<file path="config.mk">
export PLATFORM = asap7
export DESIGN_NAME = stack_frame_ctrl
export DESIGN_NICKNAME = d
export VERILOG_FILES = /design/src/rtl/stack_frame_ctrl.sv
export SDC_FILE = /design/constraint.sdc
export NUM_CORES = 1
export LEC_CHECK = 0
export BUFFER_PORTS_ARGS = -buffer_cell BUFx4_ASAP7_75t_R
export CORE_MARGIN = 1
export CORE_UTILIZATION = 55
export CORNER = TC
export CTS_BUF_LIST = BUFx16f_ASAP7_75t_R
export CTS_CLUSTER_DIAMETER = 40
export DETAILED_ROUTE_END_ITERATION = 7
export GPL_TIMING_DRIVEN = 0
export PLACE_DENSITY = 0.81
export SLEW_MARGIN = 10
export SYNTH_ARGS = -nofsm -noshare
export SYNTH_HDL_FRONTEND = slang
export SYNTH_SLANG_ARGS = --single-unit
</file>
<file path="constraint.sdc">
# times in ps, capacitances in fF
create_clock -name clk -period 360 [get_ports clk]
set_clock_uncertainty 5 [all_clocks]
set_input_delay 36 -clock clk [delete_from_list [all_inputs] [get_ports clk]]
set_output_delay 36 -clock clk [all_outputs]
set_load 2 [all_outputs]
</file>
<file path="src/rtl/stack_frame_ctrl.sv">
// stack_frame_ctrl: moves an N-word context frame between the core and data
// memory over the shared data bus, one granted bus cycle per word.
//
// Ports
//   clk, rst            rising-edge clock, synchronous active-low reset
//   op_start, op_push   request pulse (sampled in IDLE) and direction
//   op_busy             engine not idle
//   op_done, op_err     completion pulse, error pulse (bounds check failed)
//   bus_req, bus_grant  data-bus handshake; a word moves when both are high
//   mem_addr, mem_wr, mem_rd, mem_dout, mem_din   data-memory port
//   sp_in               current SP, captured at op_start
//   sp_out, sp_we       new SP and its one-cycle commit strobe
//   push_data           frame to push, word i at [i*DATA_W +: DATA_W]
//   pop_data            last popped frame, same packing as push_data
module stack_frame_ctrl #(
    parameter int unsigned        DATA_W      = 8,
    parameter int unsigned        ADDR_W      = 8,
    parameter int unsigned        FRAME_WORDS = 2,
    parameter logic [ADDR_W-1:0]  SP_EMPTY    = ADDR_W'(8'hFF),
    parameter logic [ADDR_W-1:0]  SP_LIMIT    = ADDR_W'(8'h80)
) (
    input  logic                          clk,
    input  logic                          rst,
    input  logic                          op_start,
    input  logic                          op_push,
    output logic                          op_busy,
    output logic                          op_done,
    output logic                          op_err,
    output logic                          bus_req,
    input  logic                          bus_grant,
    output logic [ADDR_W-1:0]             mem_addr,
    output logic                          mem_wr,
    output logic                          mem_rd,
    output logic [DATA_W-1:0]             mem_dout,
    input  logic [DATA_W-1:0]             mem_din,
    input  logic [ADDR_W-1:0]             sp_in,
    output logic [ADDR_W-1:0]             sp_out,
    output logic                          sp_we,
    input  logic [FRAME_WORDS*DATA_W-1:0] push_data,
    output logic [FRAME_WORDS*DATA_W-1:0] pop_data
);

    localparam int unsigned FRAME_BITS = FRAME_WORDS * DATA_W;
    localparam int unsigned CNT_W      = (FRAME_WORDS > 1) ? $clog2(FRAME_WORDS) : 1;
    localparam int unsigned EXT_W      = ADDR_W + 1;

    localparam logic [CNT_W-1:0]  IDX_LAST = CNT_W'(FRAME_WORDS - 1);
    localparam logic [ADDR_W-1:0] FRAME_SZ = ADDR_W'(FRAME_WORDS);
    // Bounds limits in one extra bit so the check itself can never wrap
    localparam logic [EXT_W-1:0]  PUSH_MIN = EXT_W'(SP_LIMIT) + EXT_W'(FRAME_WORDS);
    localparam logic [EXT_W-1:0]  POP_MAX  = EXT_W'(SP_EMPTY);

    typedef enum logic [1:0] {
        ST_IDLE = 2'd0,
        ST_XFER = 2'd1,
        ST_DONE = 2'd2,
        ST_ERR  = 2'd3
    } state_t;

    state_t                  state_q,  state_nxt;
    logic [CNT_W-1:0]        idx_q,    idx_nxt;
    logic [ADDR_W-1:0]       sp_q,     sp_nxt;
    logic                    push_q,   push_nxt;
    logic [FRAME_BITS-1:0]   data_q,   data_nxt;

    logic [EXT_W-1:0]        sp_ext;
    logic                    legal;
    logic                    xfer_nxt;
    logic [ADDR_W-1:0]       addr_nxt;
    logic [DATA_W-1:0]       dout_nxt;
    logic [ADDR_W-1:0]       sp_final;
    logic [CNT_W-1:0]        pop_sel;

    // Next-state logic plus the next-cycle image of every registered output
    always_comb begin
        state_nxt = state_q;
        idx_nxt   = idx_q;
        sp_nxt    = sp_q;
        push_nxt  = push_q;
        data_nxt  = data_q;
        sp_ext    = {1'b0, sp_in};
        legal     = 1'b0;
        addr_nxt  = '0;
        dout_nxt  = '0;

        case (state_q)
            ST_IDLE: begin
                if (op_start) begin
                    sp_nxt   = sp_in;
                    push_nxt = op_push;
                    data_nxt = push_data;
                    idx_nxt  = '0;
                    if (op_push) begin
                        legal = (sp_ext >= PUSH_MIN);
                    end else begin
                        legal = ((sp_ext + EXT_W'(FRAME_WORDS)) <= POP_MAX);
                    end
                    state_nxt = legal ? ST_XFER : ST_ERR;
                end
            end
            ST_XFER: begin
                if (bus_grant) begin
                    if (idx_q == IDX_LAST) begin
                        idx_nxt   = '0;
                        state_nxt = ST_DONE;
                    end else begin
                        idx_nxt = idx_q + CNT_W'(1);
                    end
                end
            end
            ST_DONE: state_nxt = ST_IDLE;
            ST_ERR:  state_nxt = ST_IDLE;
            default: state_nxt = ST_IDLE;
        endcase

        xfer_nxt = (state_nxt == ST_XFER);

        // Push walks down from SP-1; pop walks up from SP
        if (xfer_nxt) begin
            if (push_nxt) begin
                addr_nxt = sp_nxt - ADDR_W'(1) - ADDR_W'(idx_nxt);
                dout_nxt = data_nxt[int'(idx_nxt) * DATA_W +: DATA_W];
            end else begin
                addr_nxt = sp_nxt + ADDR_W'(idx_nxt);
            end
        end

        sp_final = push_q ? (sp_q - FRAME_SZ) : (sp_q + FRAME_SZ);
        // Read at SP+k fills word FRAME_WORDS-1-k so pop mirrors push order
        pop_sel  = IDX_LAST - idx_q;
    end

    // State, operation context and registered outputs
    always_ff @(posedge clk) begin
        if (!rst) begin
            state_q  <= ST_IDLE;
            idx_q    <= '0;
            sp_q     <= '0;
            push_q   <= 1'b0;
            data_q   <= '0;
            op_busy  <= 1'b0;
            op_done  <= 1'b0;
            op_err   <= 1'b0;
            bus_req  <= 1'b0;
            mem_wr   <= 1'b0;
            mem_rd   <= 1'b0;
            mem_addr <= '0;
            mem_dout <= '0;
            sp_we    <= 1'b0;
            sp_out   <= '0;
        end else begin
            state_q  <= state_nxt;
            idx_q    <= idx_nxt;
            sp_q     <= sp_nxt;
            push_q   <= push_nxt;
            data_q   <= data_nxt;
            op_busy  <= (state_nxt != ST_IDLE);
            op_done  <= (state_nxt == ST_DONE) || (state_nxt == ST_ERR);
            op_err   <= (state_nxt == ST_ERR);
            bus_req  <= xfer_nxt;
            mem_wr   <= xfer_nxt && push_nxt;
            mem_rd   <= xfer_nxt && !push_nxt;
            mem_addr <= addr_nxt;
            mem_dout <= dout_nxt;
            sp_we    <= (state_nxt == ST_DONE);
            if (state_nxt == ST_DONE) begin
                sp_out <= sp_final;
            end
        end
    end

    // Popped frame capture straight from the granted read data
    always_ff @(posedge clk) begin
        if (!rst) begin
            pop_data <= '0;
        end else if ((state_q == ST_XFER) && !push_q && bus_grant) begin
            pop_data[int'(pop_sel) * DATA_W +: DATA_W] <= mem_din;
        end
    end

endmodule

</file>
; ---- Word level (Yosys, flattened, before mapping)
; Cells that the tools add are included.
[classes]
n_addsub = 9
order_cmp = 2
eq_ne = 6
shift = 3
muxes = 21
reduce_logical = 12
[op_table]
columns = op, n
row1 = $neg 4->34, 1
row2 = $shift 8x34->16 const A, 1
row3 = $shiftx 8x34->16, 1
row4 = $mux 16, 2
row5 = $mux 8, 4
row6 = $bwmux 16, 1
row7 = $shiftx 16x5->8, 1
row8 = $add 8x2->9 const B, 1
row9 = $le 9x8->1 const B, 1
row10 = $add 8x1->8, 1
row11 = $add 8x2->8 const B, 1
row12 = $eq 2x2->1 const B, 4
row13 = $ge 8x8->1 const B, 1
row14 = $mux 1, 8
row15 = $mux 2, 4
row16 = $sub 8x1->8, 1
row17 = $sub 8x1->8 const B, 1
row18 = $sub 8x2->8 const B, 1
row19 = $pmux 2 s3, 1
row20 = $eq 2x1->1 const B, 2
row21 = $logic_and 1x1->1, 4
row22 = $reduce_and 3->1, 1
row23 = $logic_not 1->1, 2
row24 = $logic_not 2->1, 1
row25 = 7 further kinds, 7
[totals]
ff_bits = 75
input_bits = 37
output_inout_bits = 47
elab_cells = 69

; ---- Longest topological paths before layout
; Gate-level depths: netlist (run 1).
[depth]
ltp_word = 10
mapped_depth = 9
mapped_depth_nobuf = 9

; ---- Worst setup path after synthesis (run 1)
; Ideal clock, no wire load.
[synth_path]
path_type = register to register
startpoint = register push_q
endpoint = register sp_out[4]
setup_time_ps = 6.8
t_arrival_ps = 331.1
required_ps = 348.2
slack_ps = 17.2
stages_incl_launch_ff = 9
n_path_buf = 0
path_cell_list = DFFHQNx1 -> INVx1 -> FAx1 -> INVx1 -> FAx1 -> XOR2x2 -> XNOR2x2 -> OR2x2 -> OA211x2
[synth_between]
elab_chain_cells = 1
[synth_rtl]
columns = element, line_no
row1 = "start, declared", 63  ; logic push_q, push_nxt;
row2 = "start signal, assigned", 155  ; push_q <= push_nxt;
row3 = $mux 8, 128  ; sp_final = push_q ? (sp_q - FRAME_SZ) : (sp_q + FRAME_SZ);
row4 = "end signal, assigned", 167  ; sp_out <= sp_final;
row5 = "end, declared", 37  ; output logic [ADDR_W-1:0] sp_out,
; No other way between the ends.
; A chain may end at the register's enable or synchronous reset.

; ---- Worst setup path after layout (run 1)
[layout_path]
startpoint = register push_q
endpoint = register sp_out[6]
; Same word-level chain as after synthesis.

==> results of run 1 <==
power breakdown:
group          switching [mW]  leakage [nW]  internal (mW)
clock                   0.112          6.06          0.215
combinational          0.0558          44.4         0.0634
sequential            0.00809          16.5          0.264
sequential cells by signal, summed over array words and instances, names as in the netlist:
| signal | flops |
|---|---|
| data_q | 16 |
| pop_data | 16 |
| mem_addr | 8 |
| mem_dout | 8 |
| sp_out | 8 |
| sp_q | 8 |
| bus_req | 1 |
| idx_q | 1 |
| mem_rd | 1 |
| mem_wr | 1 |
| op_busy | 1 |
| op_done | 1 |
| op_err | 1 |
| push_q | 1 |
| sp_we | 1 |
| state_q | 1 |
per-layer routing:
| metal | vias to the layer above | track usage, % | share of wire [%] |
|---|---|---|---|
| M1 | 1506 | - | - |
| M7 | - | 0 | 0 |
| M3 | 228 | 17.08 | 46 |
| M6 | 0 | 0 | 0 |
| M4 | 48 | 3.939 | 11 |
| M5 | 0 | 3.774 | 4.9 |
| M2 | 1925 | 19.91 | 38 |
through the flow:
step | hold slack, ps | setup TNS, ps | setup WS [ps] | power, mW | instance area (um2)
final | 19.58 | 0 | 13.50 | 0.7179 | 66.35
after CTS | 21.77 | 0 | 15.80 | 0.7192 | 66.35
after detailed placement | 63.60 | -15.29 | -8.245 | 0.3968 | 62.42
after floorplan | 38.99 | 0 | 17.17 | 0.3640 | 51.90
after global routing | 20.22 | 0 | 0.9132 | 0.7338 | 66.35
after global placement | 62.59 | -11.17 | -5.927 | 0.3959 | 62.42
logic make-up (layout without fill, tap and decap cells):
group	Yosys count	count (layout)	synth area share, %
buffers and inverters	89	188	9.719
XOR/XNOR	11	11	3.399
AND/OR/NAND/NOR	138	138	24.61
AO/OA/AOI/OAI	91	91	19.92
adder cells (fa/ha/maj)	2	2	0.7865
flip-flops	74	74	41.57
final cells by class:
type / count / area, um2 / area share, %
inverters: 67 / 2.960 / 4.461
clock buffers: 11 / 3.528 / 5.318
plain buffers: 22 / 2.100 / 3.164
flip-flops and latches: 74 / 21.58 / 32.52
clock inverters: 5 / 0.3937 / 0.5933
repair buffers: 83 / 8.471 / 12.77
well taps: 70 / 2.041 / 3.076
multi-input cells: 242 / 25.28 / 38.10
layout by cell type (no fill, tap or decap), types with 2 or more instances in the layout:
| master | count |
|---|---|
| AND2x2 | 31 |
| AND3x1 | 8 |
| AND4x1 | 12 |
| AO21x1 | 13 |
| AO21x2 | 2 |
| AO22x1 | 2 |
| AOI21x1 | 25 |
| BUFx16f | 11 |
| BUFx2 | 12 |
| BUFx3 | 4 |
| BUFx4 | 83 |
| BUFx6f | 6 |
| DFFHQNx1 | 74 |
| FAx1 | 2 |
| INVx1 | 66 |
| INVx2 | 3 |
| NAND2x1 | 40 |
| NAND3x1 | 2 |
| NOR2x1 | 11 |
| OA211x2 | 37 |
| OA21x2 | 3 |
| OAI21x1 | 6 |
| OR2x2 | 14 |
| OR3x1 | 12 |
| OR4x1 | 4 |
| XNOR2x2 | 8 |
| XOR2x2 | 3 |
tightest hold or removal path: stages:
cell     delay, ps
BUFx4           22
NAND2x1         17
AOI21x1         11
cell usage after synthesis:
cell type,n,area [um2]
AND4x2,1,0.1166
AOI21x1,25,2.916
OR4x1,4,0.4082
AO32x1,1,0.1166
AOI22x1,1,0.1458
INVx2,1,0.05832
OR5x1,1,0.1166
BUFx2,12,0.8748
BUFx3,4,0.3499
OA211x2,37,4.316
FAx1,2,0.4082
AO22x1,2,0.2624
NAND3x1,2,0.3208
NAND2x1,40,3.499
OAI21x1,6,0.6998
XNOR2x2,8,1.283
AND4x1,12,1.225
OR3x1,12,1.050
XOR2x2,3,0.4811
AND3x1,8,0.6998
AO21x2,2,0.2041
DFFHQNx1,74,21.58
INVx1,66,2.887
AO21x1,13,1.137
NAND3x2,1,0.2916
BUFx6f,6,0.8748
NOR2x1,11,0.9623
AO211x2,1,0.2333
OR2x2,14,1.225
AND2x4,1,0.1458
AND2x2,31,2.712
OA21x2,3,0.3062
path summary, 6_finish.rpt:
kind                        startpoint                     end  slack [ps]
setup / recovery     push_q$_SDFF_PN0_  sp_out[6]$_SDFFE_PN0P_          13
hold / removal            push_data[1]  mem_dout[1]$_SDFF_PN0_          20
setup reg to reg     push_q$_SDFF_PN0_  sp_out[6]$_SDFFE_PN0P_          13
hold reg to reg   data_q[4]$_SDFF_PN0_    data_q[4]$_SDFF_PN0_          64
==> summary.md, run 1 <==
| Metric | Value |
|---|---|
| Largest net degree at the start of global routing | 14 |
| Sequential area share after synthesis | 41.57% |
| Vias in the first global route | 3603 |
| Starting density of the core | a little under three fifths |
| Leakage Power | 66.89 nW |
| Routed vias | between 3000 and 4000 |
| Skew-Pair Late Insertion Delay | about 47 ps |
| Max stage delay cell, worst path | DFFHQNx1 |
| 1st-pass router iterations | 3 |
| CP max stage delay | between 60 and 70 ps |
| Max-Cap Viols | 0 |
| FP Rows | 35 |
| Critical path data arrival time | around 370 ps |
| Antenna cells | 0 |
| CTS hold repair buffers | 0 |
| F_max | between 2000 and 3000 MHz |
| DRT Wirelength | just under 1 mm |
| Post-CTS Setup Repair Bufs | 0 |
| Final hold violation count | 0 |
| Syn avg cell area | ~0.13 um2 |
| WL M2 | around 380 um |
| Worst EP required | between 300 and 400 ps |
| Gr ovfl total | 0 |
| Post-route ant nets | 0 |
| Routed WL per cell | between 1.5 and 2 um |
| Total Nets Final | 538 |
| DIE AREA | roughly 140 um2 |
| Clock root buffer | BUFx16f |
| Bufs and invs on worst path | 3 |
| Max Slew Vio Count | 0 |
| Yosys reg bits | 74 |
| Status | finished clean |
| Reg2Reg Depth | 9 |
| CTS tree | built |
| Mapped Area | 51.91 um2 |
| DP Cell Count | ~560 |
| DRC | 0 |
| WHS Path Cells | 3 |
| Clk sinks | between 70 and 80 |
| Iteration-0 DRC Markers | 114 |
| Drt via density | between 6 and 7 |
| Worst path depth | 9 |
| Crit. End Element | register |
| Startpoint Class | register |
| Clock Path Buffers | 2 |
| Crit path max fanout | 10 |
| Share of layout cells above drive strength 1 | about 44% |
| PortBufs | between 80 and 90 |
| Post-synthesis instance total | slightly above 400 |
| Die height | between 10 and 15 um |
| RSZ-0062 raised after global routing | no |
| First-pass GRT wire length | 1.621 mm |
| M4 WL post-DR | 111 um |
| Final setup viols | 0 |
| Final HPWL DP | about 760 um |
| Reg clk slew, reported paths | roughly 13 ps |
| Fillers | between 400 and 500 |
| Synthesis-to-layout area growth | 27.84% |
| Max VDD drop | 4.243 mV |
| Utilization after layout | between 70% and 80% |
| Wire length on M3 | 453 um |
| Syn nets | between 400 and 500 |
| Non-filler cells, final | between 500 and 600 |
| CP cell instances | INVx2 > FAx1 > INVx1 > FAx1 > AND4x1 > INVx1 > AND2x2 > XNOR2x2 > OA211x2 |
| Ys Warns | 1 |
| Relative slew slack | 76.23% |
| Min Clock Period, post-route | 346.5 ps |
| Distinct cells, synth | 32 |
| Actual slew at the worst max-slew pin | between 70 and 80 ps |
| Num CTS Buffers | 9 |
| GP Congestion | 0.5725 |
| Core area | 91.34 um2 |
| Ports | 84 |
| Final Cycle Share | between 90% and 100% |
| PD cells | ~11000 mW/mm2 |
| Worst Hold Class | input pin to register |
| Post-cts resize count | 1 |
| CP Class | register to register |
| CTS HTree Levels | 3 |
| Worst path top cell family by delay | adder cells |
| Tot GR Track Use | under 10% |
| Die width | around 12 um |
Power figures use the tool's default switching activity.
==> run 2, diff against run 1 <==
--- a/config.mk
+++ b/config.mk
@@ -14,6 +14,7 @@
 export DETAILED_ROUTE_END_ITERATION = 7
 export GPL_TIMING_DRIVEN = 0
 export PLACE_DENSITY = 0.81
+export RECOVER_POWER = 25
 export SLEW_MARGIN = 10
 export SYNTH_ARGS = -nofsm -noshare
 export SYNTH_HDL_FRONTEND = slang
==> run 2 against run 1 <==
  * Total power about the same
  * Cell count did not move
  * Combinational power about the same
  * Global-route usage is the same
  * Non-clock buffer count is the same
  * Sequential share of layout area barely moved
  * Critical endpoint unchanged
  * Via count barely moved
  * Fmax unchanged
==> summary.md, run 2 (synthesis results as in run 1) <==
| Metric | Value |
|---|---|
| DP Cell Count | 558 (unchanged) |
| Reg clk slew, reported paths | 13 ps (about the same) |
| Die width | 11.71 um (unchanged) |
| CP Class | register to register |
| Ports | 84 (unchanged) |
| FP Rows | 35 (unchanged) |
| DRC | 0 (unchanged) |
| Critical path data arrival time | 375 ps (about the same) |
| F_max | 2886 MHz (unchanged) |
| Vias in the first global route | 3603 (unchanged) |
| Share of layout cells above drive strength 1 | 44.44% (unchanged) |
| Post-route ant nets | 0 (unchanged) |
| Starting density of the core | 56.82% (unchanged) |
| Drt via density | 6.463 (about the same) |
| Min Clock Period, post-route | 346.5 ps (unchanged) |
| Routed vias | 3710 (+0.081%) |
| Total Nets Final | 538 (unchanged) |
| Max-Cap Viols | 0 (unchanged) |
| DRT Wirelength | 989 um (unchanged) |
| Final HPWL DP | 759.2 um (unchanged) |
| Status | finished clean |
| 1st-pass router iterations | 3 (unchanged) |
| Worst EP required | 388 ps (about the same) |
| Final Cycle Share | 96.25% (unchanged) |
| Largest net degree at the start of global routing | 14 (unchanged) |
| Hold_ws | 19.58 ps (unchanged) |
| Most frequent cells in the layout | BUFx4, DFFHQNx1, INVx1 |
| CTS HTree Levels | 3 (unchanged) |
| DIE AREA | 137.2 um2 (unchanged) |
| Iteration-0 DRC Markers | 114 (unchanged) |
| GP Congestion | 0.5725 (unchanged) |
| Tot GR Track Use | 9.085% (unchanged) |
| Most common cell after layout, fill and taps aside | BUFx4 |
| Skew-Pair Late Insertion Delay | 47 ps (about the same) |
| Crit path max fanout | 10 (unchanged) |
| Clk sinks | 74 (unchanged) |
| PortBufs | 83 (unchanged) |
| Clock root buffer | BUFx16f |
| Max VDD drop | 4.242 mV (about the same) |
| PD cells | 10830 mW/mm2 (about the same) |
| Clock Path Buffers | 2 (unchanged) |
| RSZ-0062 raised after global routing | no |
| Non-filler cells, final | 574 (unchanged) |
| Core area | 91.34 um2 (unchanged) |
| Worst Hold Class | input pin to register |
| Antenna cells | 0 (unchanged) |
| Largest regs | data_q (16), pop_data (16) |
| Relative slew slack | 76.23% (unchanged) |
| First-pass GRT wire length | 1.621 mm (unchanged) |
| Final hold violation count | 0 (unchanged) |
| Gr ovfl total | 0 (unchanged) |
| Crit. End Element | register |
| Max Slew Vio Count | 0 (unchanged) |
| Routed WL per cell | 1.723 um (unchanged) |
| Startpoint Class | register |
| Leakage Power | 66.64 nW (-0.38%) |
| Num CTS Buffers | 9 (unchanged) |
| Synthesis-to-layout area growth | 27.70% |
| Actual slew at the worst max-slew pin | 76.06 ps (unchanged) |
| Final setup viols | 0 (unchanged) |
| Die height | 11.71 um (unchanged) |
| CTS tree | built |
## run 2: per-layer routing
layer,routed length (um),global-route usage [%]
M2,376,19.91
M4,111,3.939
M3,453,17.08
M6,0,0
M5,48,3.774
M7,0,0
## run 2: area by class of cell
type / instances / area [um2]
flip-flops and latches: 74 / 21.58
inverters: 67 / 2.960
plain buffers: 22 / 2.027
fillers: 467 / 25.06
repair buffers: 83 / 8.471
multi-input cells: 242 / 25.28
clock buffers: 11 / 3.528
clock inverters: 5 / 0.3937
well taps: 70 / 2.041
## run 2: power by group
part / switching, mW / leakage (nW) / internal [mW]
logic: 0.0558 / 44.1 / 0.0632
registers: 0.00806 / 16.5 / 0.264
clock network: 0.112 / 6.06 / 0.215
total: 0.176 / 66.6 / 0.542
## run 2: through the flow
stage / utilization, % / TNS, ps / cell area [um2] / power (mW) / setup slack [ps]
floorplan: - / 0 / 51.90 / 0.3640 / 17.17
detailed placement: 68.33 / -15.29 / 62.42 / 0.3968 / -8.245
global placement: 68.33 / -11.17 / 62.42 / 0.3959 / -5.927
finish: 72.56 / 0 / 66.28 / 0.7177 / 13.50
global route: 72.56 / 0 / 66.28 / 0.7336 / 0.9132
CTS: 72.64 / 0 / 66.35 / 0.7192 / 15.80
## run 2: timing repair
action	CTS	global route
setup endpoints to repair	2	0
gates resized for setup	1	0
setup buffers	0	0
hold buffers	0	0
## run 2: path summary, 6_finish.rpt
| check | slack, ps | end | from | cells after the start |
|---|---|---|---|---|
| min reg2reg | 64 | data_q[4]$_SDFF_PN0_ | data_q[4]$_SDFF_PN0_ | 2 |
| min | 20 | mem_dout[1]$_SDFF_PN0_ | push_data[1] | 3 |
| max | 13 | sp_out[6]$_SDFFE_PN0P_ | push_q$_SDFF_PN0_ | 9 |
| max reg2reg | 13 | sp_out[6]$_SDFFE_PN0P_ | push_q$_SDFF_PN0_ | 9 |
## run 2: worst max-delay path: stages, from the launching register on
cell and delay (ps):
DFFHQNx1 69, INVx2 36, FAx1 44, INVx1 22, FAx1 37, AND4x1 37
INVx1 8, AND2x2 20, XNOR2x2 27, OA211x2 25
==> run 3, diff against run 2 <==
--- a/config.mk
+++ b/config.mk
@@ -5,15 +5,16 @@
 export SDC_FILE = /design/constraint.sdc
 export NUM_CORES = 1
 export LEC_CHECK = 0
+export ABC_AREA = 1
 export BUFFER_PORTS_ARGS = -buffer_cell BUFx4_ASAP7_75t_R
 export CORE_MARGIN = 1
-export CORE_UTILIZATION = 55
+export CORE_UTILIZATION = 56
 export CORNER = TC
 export CTS_BUF_LIST = BUFx16f_ASAP7_75t_R
 export CTS_CLUSTER_DIAMETER = 40
 export DETAILED_ROUTE_END_ITERATION = 7
 export GPL_TIMING_DRIVEN = 0
-export PLACE_DENSITY = 0.81
+export PLACE_DENSITY = 0.82
 export RECOVER_POWER = 25
 export SLEW_MARGIN = 10
 export SYNTH_ARGS = -nofsm -noshare
==> run 3 against run 2 <==
  * Critical path depth rose by 2
  * Non-clock buffer count fell by 5
  * Sequential power rose by 1%
  * Die area rose by 0.92%
  * Worst hold slack got worse by 0.35 ps
  * Global-route usage fell by 0.13 points
  * Core utilization rose by 0.66 points
  * Clock-buffer cell count fell by 2
==> summary.md, run 3 <==
| Metric | Value |
|---|---|
| Antenna cells | 0 (unchanged) |
| Relative slew slack | 72.91% (-3.3 points) |
| PD cells | 10670 mW/mm2 (-1.5%) |
| Reg clk slew, reported paths | 10 ps (-3 ps) |
| Routed WL per cell | 1.663 um (-3.5%) |
| Crit path max fanout | 11 (+1) |
| Min Clock Period, post-route | 337.0 ps (-9.527 ps) |
| Iteration-0 DRC Markers | 130 (+14%) |
| F_max | 2968 MHz (+2.8%) |
| CP Class | register to register |
| Most frequent cell after synthesis | DFFHQNx1 |
| FP Rows | 35 (unchanged) |
| Die width | 11.77 um (+0.46%) |
| Tot GR Track Use | 8.952% (-0.13 points) |
| Yosys top cell by area | DFFHQNx1 |
| Max-Cap Viols | 0 (unchanged) |
| Skew-Pair Late Insertion Delay | 47 ps (about the same) |
| Actual slew at the worst max-slew pin | 86.69 ps (+10.63 ps) |
| Vias in the first global route | 3689 (+2.4%) |
| Ports | 84 (unchanged) |
| Final setup viols | 0 (unchanged) |
| Worst r2r src | push_q$_SDFF_PN0_ |
| Final hold violation count | 0 (unchanged) |
| Gr ovfl total | 0 (unchanged) |
| RSZ-0062 raised after global routing | no |
| CTS tree | built |
| Synth top area share | 40.38% (-1.2 points) |
| Share of layout cells above drive strength 1 | 38.30% (-6.1 points) |
| DIE AREA | 138.5 um2 (+0.92%) |
| Synthesis-to-layout area growth | 25.87% |
| TNS Setup | 0 ps (unchanged) |
| Largest family of logic cells by synthesized area | simple AND/OR/NAND/NOR gates |
| Crit. Startpoint | push_q$_SDFF_PN0_ |
| Utilization after layout | 73.22% (+0.66 points) |
| Startpoint Class | register |
| PortBufs | 83 (unchanged) |
| First-pass GRT wire length | 1.599 mm (-1.4%) |
| Area contributors post-synth | DFFHQNx1, NOR2x1, OAI21x1, INVx1, OA21x2 |
| Placed inst area | 63.95 um2 (+2.5%) |
| Syn nets | 459 (+3.4%) |
| Ys Warns | 1 (unchanged) |
| Worst Hold Class | input pin to register |
| Final HPWL DP | 767.9 um (+1.1%) |
| Post-synth top cells | DFFHQNx1, INVx1, NOR2x1 |
| Die height | 11.77 um (+0.46%) |
| Simple-gate share of the synthesized area | 24.39% (-0.21 points) |
| Routed vias | 3674 (-0.97%) |
| GP Congestion | 0.5379 (-6.0%) |
| Post-synthesis instance total | 420 (+3.7%) |
| Syn avg cell area | 0.1272 um2 (-0.73%) |
| Async S/R FF share, synth | 0% (unchanged) |
| DRC | 0 (unchanged) |
| Max VDD drop | 5.569 mV (+31%) |
| Mapped Area | 53.44 um2 (+2.9%) |
| CTS hold repair buffers | 0 (unchanged) |
| Post-route ant nets | 0 (unchanged) |
| Core area | 91.85 um2 (+0.56%) |
| DRT Wirelength | 976 um (-1.3%) |
| Distinct cells, synth | 32 (unchanged) |
| Critical path data arrival time | 365 ps (-10 ps) |
| Total Nets Final | 553 (+2.8%) |
| Num CTS Buffers | 9 (unchanged) |
| Worst EP required | 388 ps (about the same) |
| Clock root buffer | BUFx16f |
| Post-route cell area | 67.26 um2 (+1.5%) |
| Hold Startpoint | sp_in[3] |
| Clock Path Buffers | 2 (unchanged) |
| Clk sinks | 74 (unchanged) |
| Starting density of the core | 58.17% (+1.4 points) |
| Largest net degree at the start of global routing | 13 (-1) |
| Sequential area share after synthesis | 40.38% (-1.2 points) |
| Final Cycle Share | 93.60% (-2.6 points) |
| Yosys reg bits | 74 (unchanged) |
| Max Slew Vio Count | 0 (unchanged) |
| Most common cell after layout, fill and taps aside | BUFx4 |
| Compound-gate portion of the synthesized area | 21.99% (+2.1 points) |
| Area share of xor/xnor cells in the synthesized design | 3.001% (-0.40 points) |
| Drt via density | 6.259 (-3.2%) |
| Largest regs | data_q (16), pop_data (16) |
| CTS HTree Levels | 3 (unchanged) |
| Crit. End Element | register |
| Leakage Power | 64.43 nW (-3.3%) |
| Status | finished clean |
| Most used DFF post-synth | DFFHQNx1 |
| Area share of fa/ha/maj cells after synthesis | 0.7640% (-0.023 points) |
| Most frequent cells in the layout | BUFx4, DFFHQNx1, INVx1 |
| 1st-pass router iterations | 2 (-1) |
-- run 3: critical path, stage by stage, from the launching register on --
cell      delay, ps
DFFHQNx1         48
BUFx2            36
INVx2            20
BUFx3            33
FAx1             26
INVx1            21
FAx1             24
INVx1            20
NAND2x1          18
OAI22x1          15
XOR2x2           35
OA21x2           20
-- run 3: metal layers --
layer / wire [um] / track usage [%] / vias to the layer above
M7: 0 / 0 / -
M2: 362 / 18.95 / 1915
M5: 43 / 2.905 / 0
M6: 0 / 0 / 0
M4: 99 / 3.595 / 53
M3: 470 / 18.26 / 192
M1: - / - / 1514
-- run 3: path summary, 6_finish.rpt --
| kind | to | slack (ps) | cells after the start |
|---|---|---|---|
| worst min-delay path | sp_q[3]$_SDFF_PN0_ | 19 | 3 |
| worst min register to register | sp_out[2]$_SDFFE_PN0P_ | 49 | 1 |
| worst max-delay path | sp_out[6]$_SDFFE_PN0P_ | 23 | 11 |
| worst max register to register | sp_out[6]$_SDFFE_PN0P_ | 23 | 11 |
-- run 3: timing repair --
action,CTS,global route
setup buffers,0,0
resized for setup,0,2
setup endpoints to repair,0,2
-- run 3: cell families (layout without fill, tap and decap cells) --
kind of cell,count (synthesis),after routing
AO/OA/AOI/OAI,109,109
adder cells (fa/ha/maj),2,2
XOR/XNOR,10,10
AND/OR/NAND/NOR,133,133
buffers and inverters,92,189
flip-flops,74,74
-- run 3: per-stage QoR --
stage / cells / setup WS (ps) / power [mW] / hold WS (ps)
after floorplan: 420 / 22.49 / 0.4023 / 35.30
after global placement: 573 / 2.189 / 0.4376 / 48.40
after detailed placement: 573 / -1.125 / 0.4390 / 48.69
after CTS: 587 / 1.164 / 0.7192 / 18.20
after global routing: 587 / 10.18 / 0.7348 / 19.51
final: 587 / 23.03 / 0.7175 / 19.22
-- run 3: final cells by class --
class | instances | area (um2)
multi-input cells | 254 | 26.80
fillers | 466 | 24.60
flip-flops and latches | 74 | 21.58
repair buffers | 83 | 8.471
inverters | 75 | 3.412
clock buffers | 9 | 2.887
well taps | 70 | 2.041
plain buffers | 17 | 1.677
clock inverters | 5 | 0.3937
-- run 3: report_power, final --
part / switching, mW / total, mW / leakage [nW] / internal, mW
clock: 0.107 / 0.284 / 5.04 / 0.177
combinational: 0.0853 / 0.158 / 42.9 / 0.0723
sequential: 0.00742 / 0.276 / 16.5 / 0.268
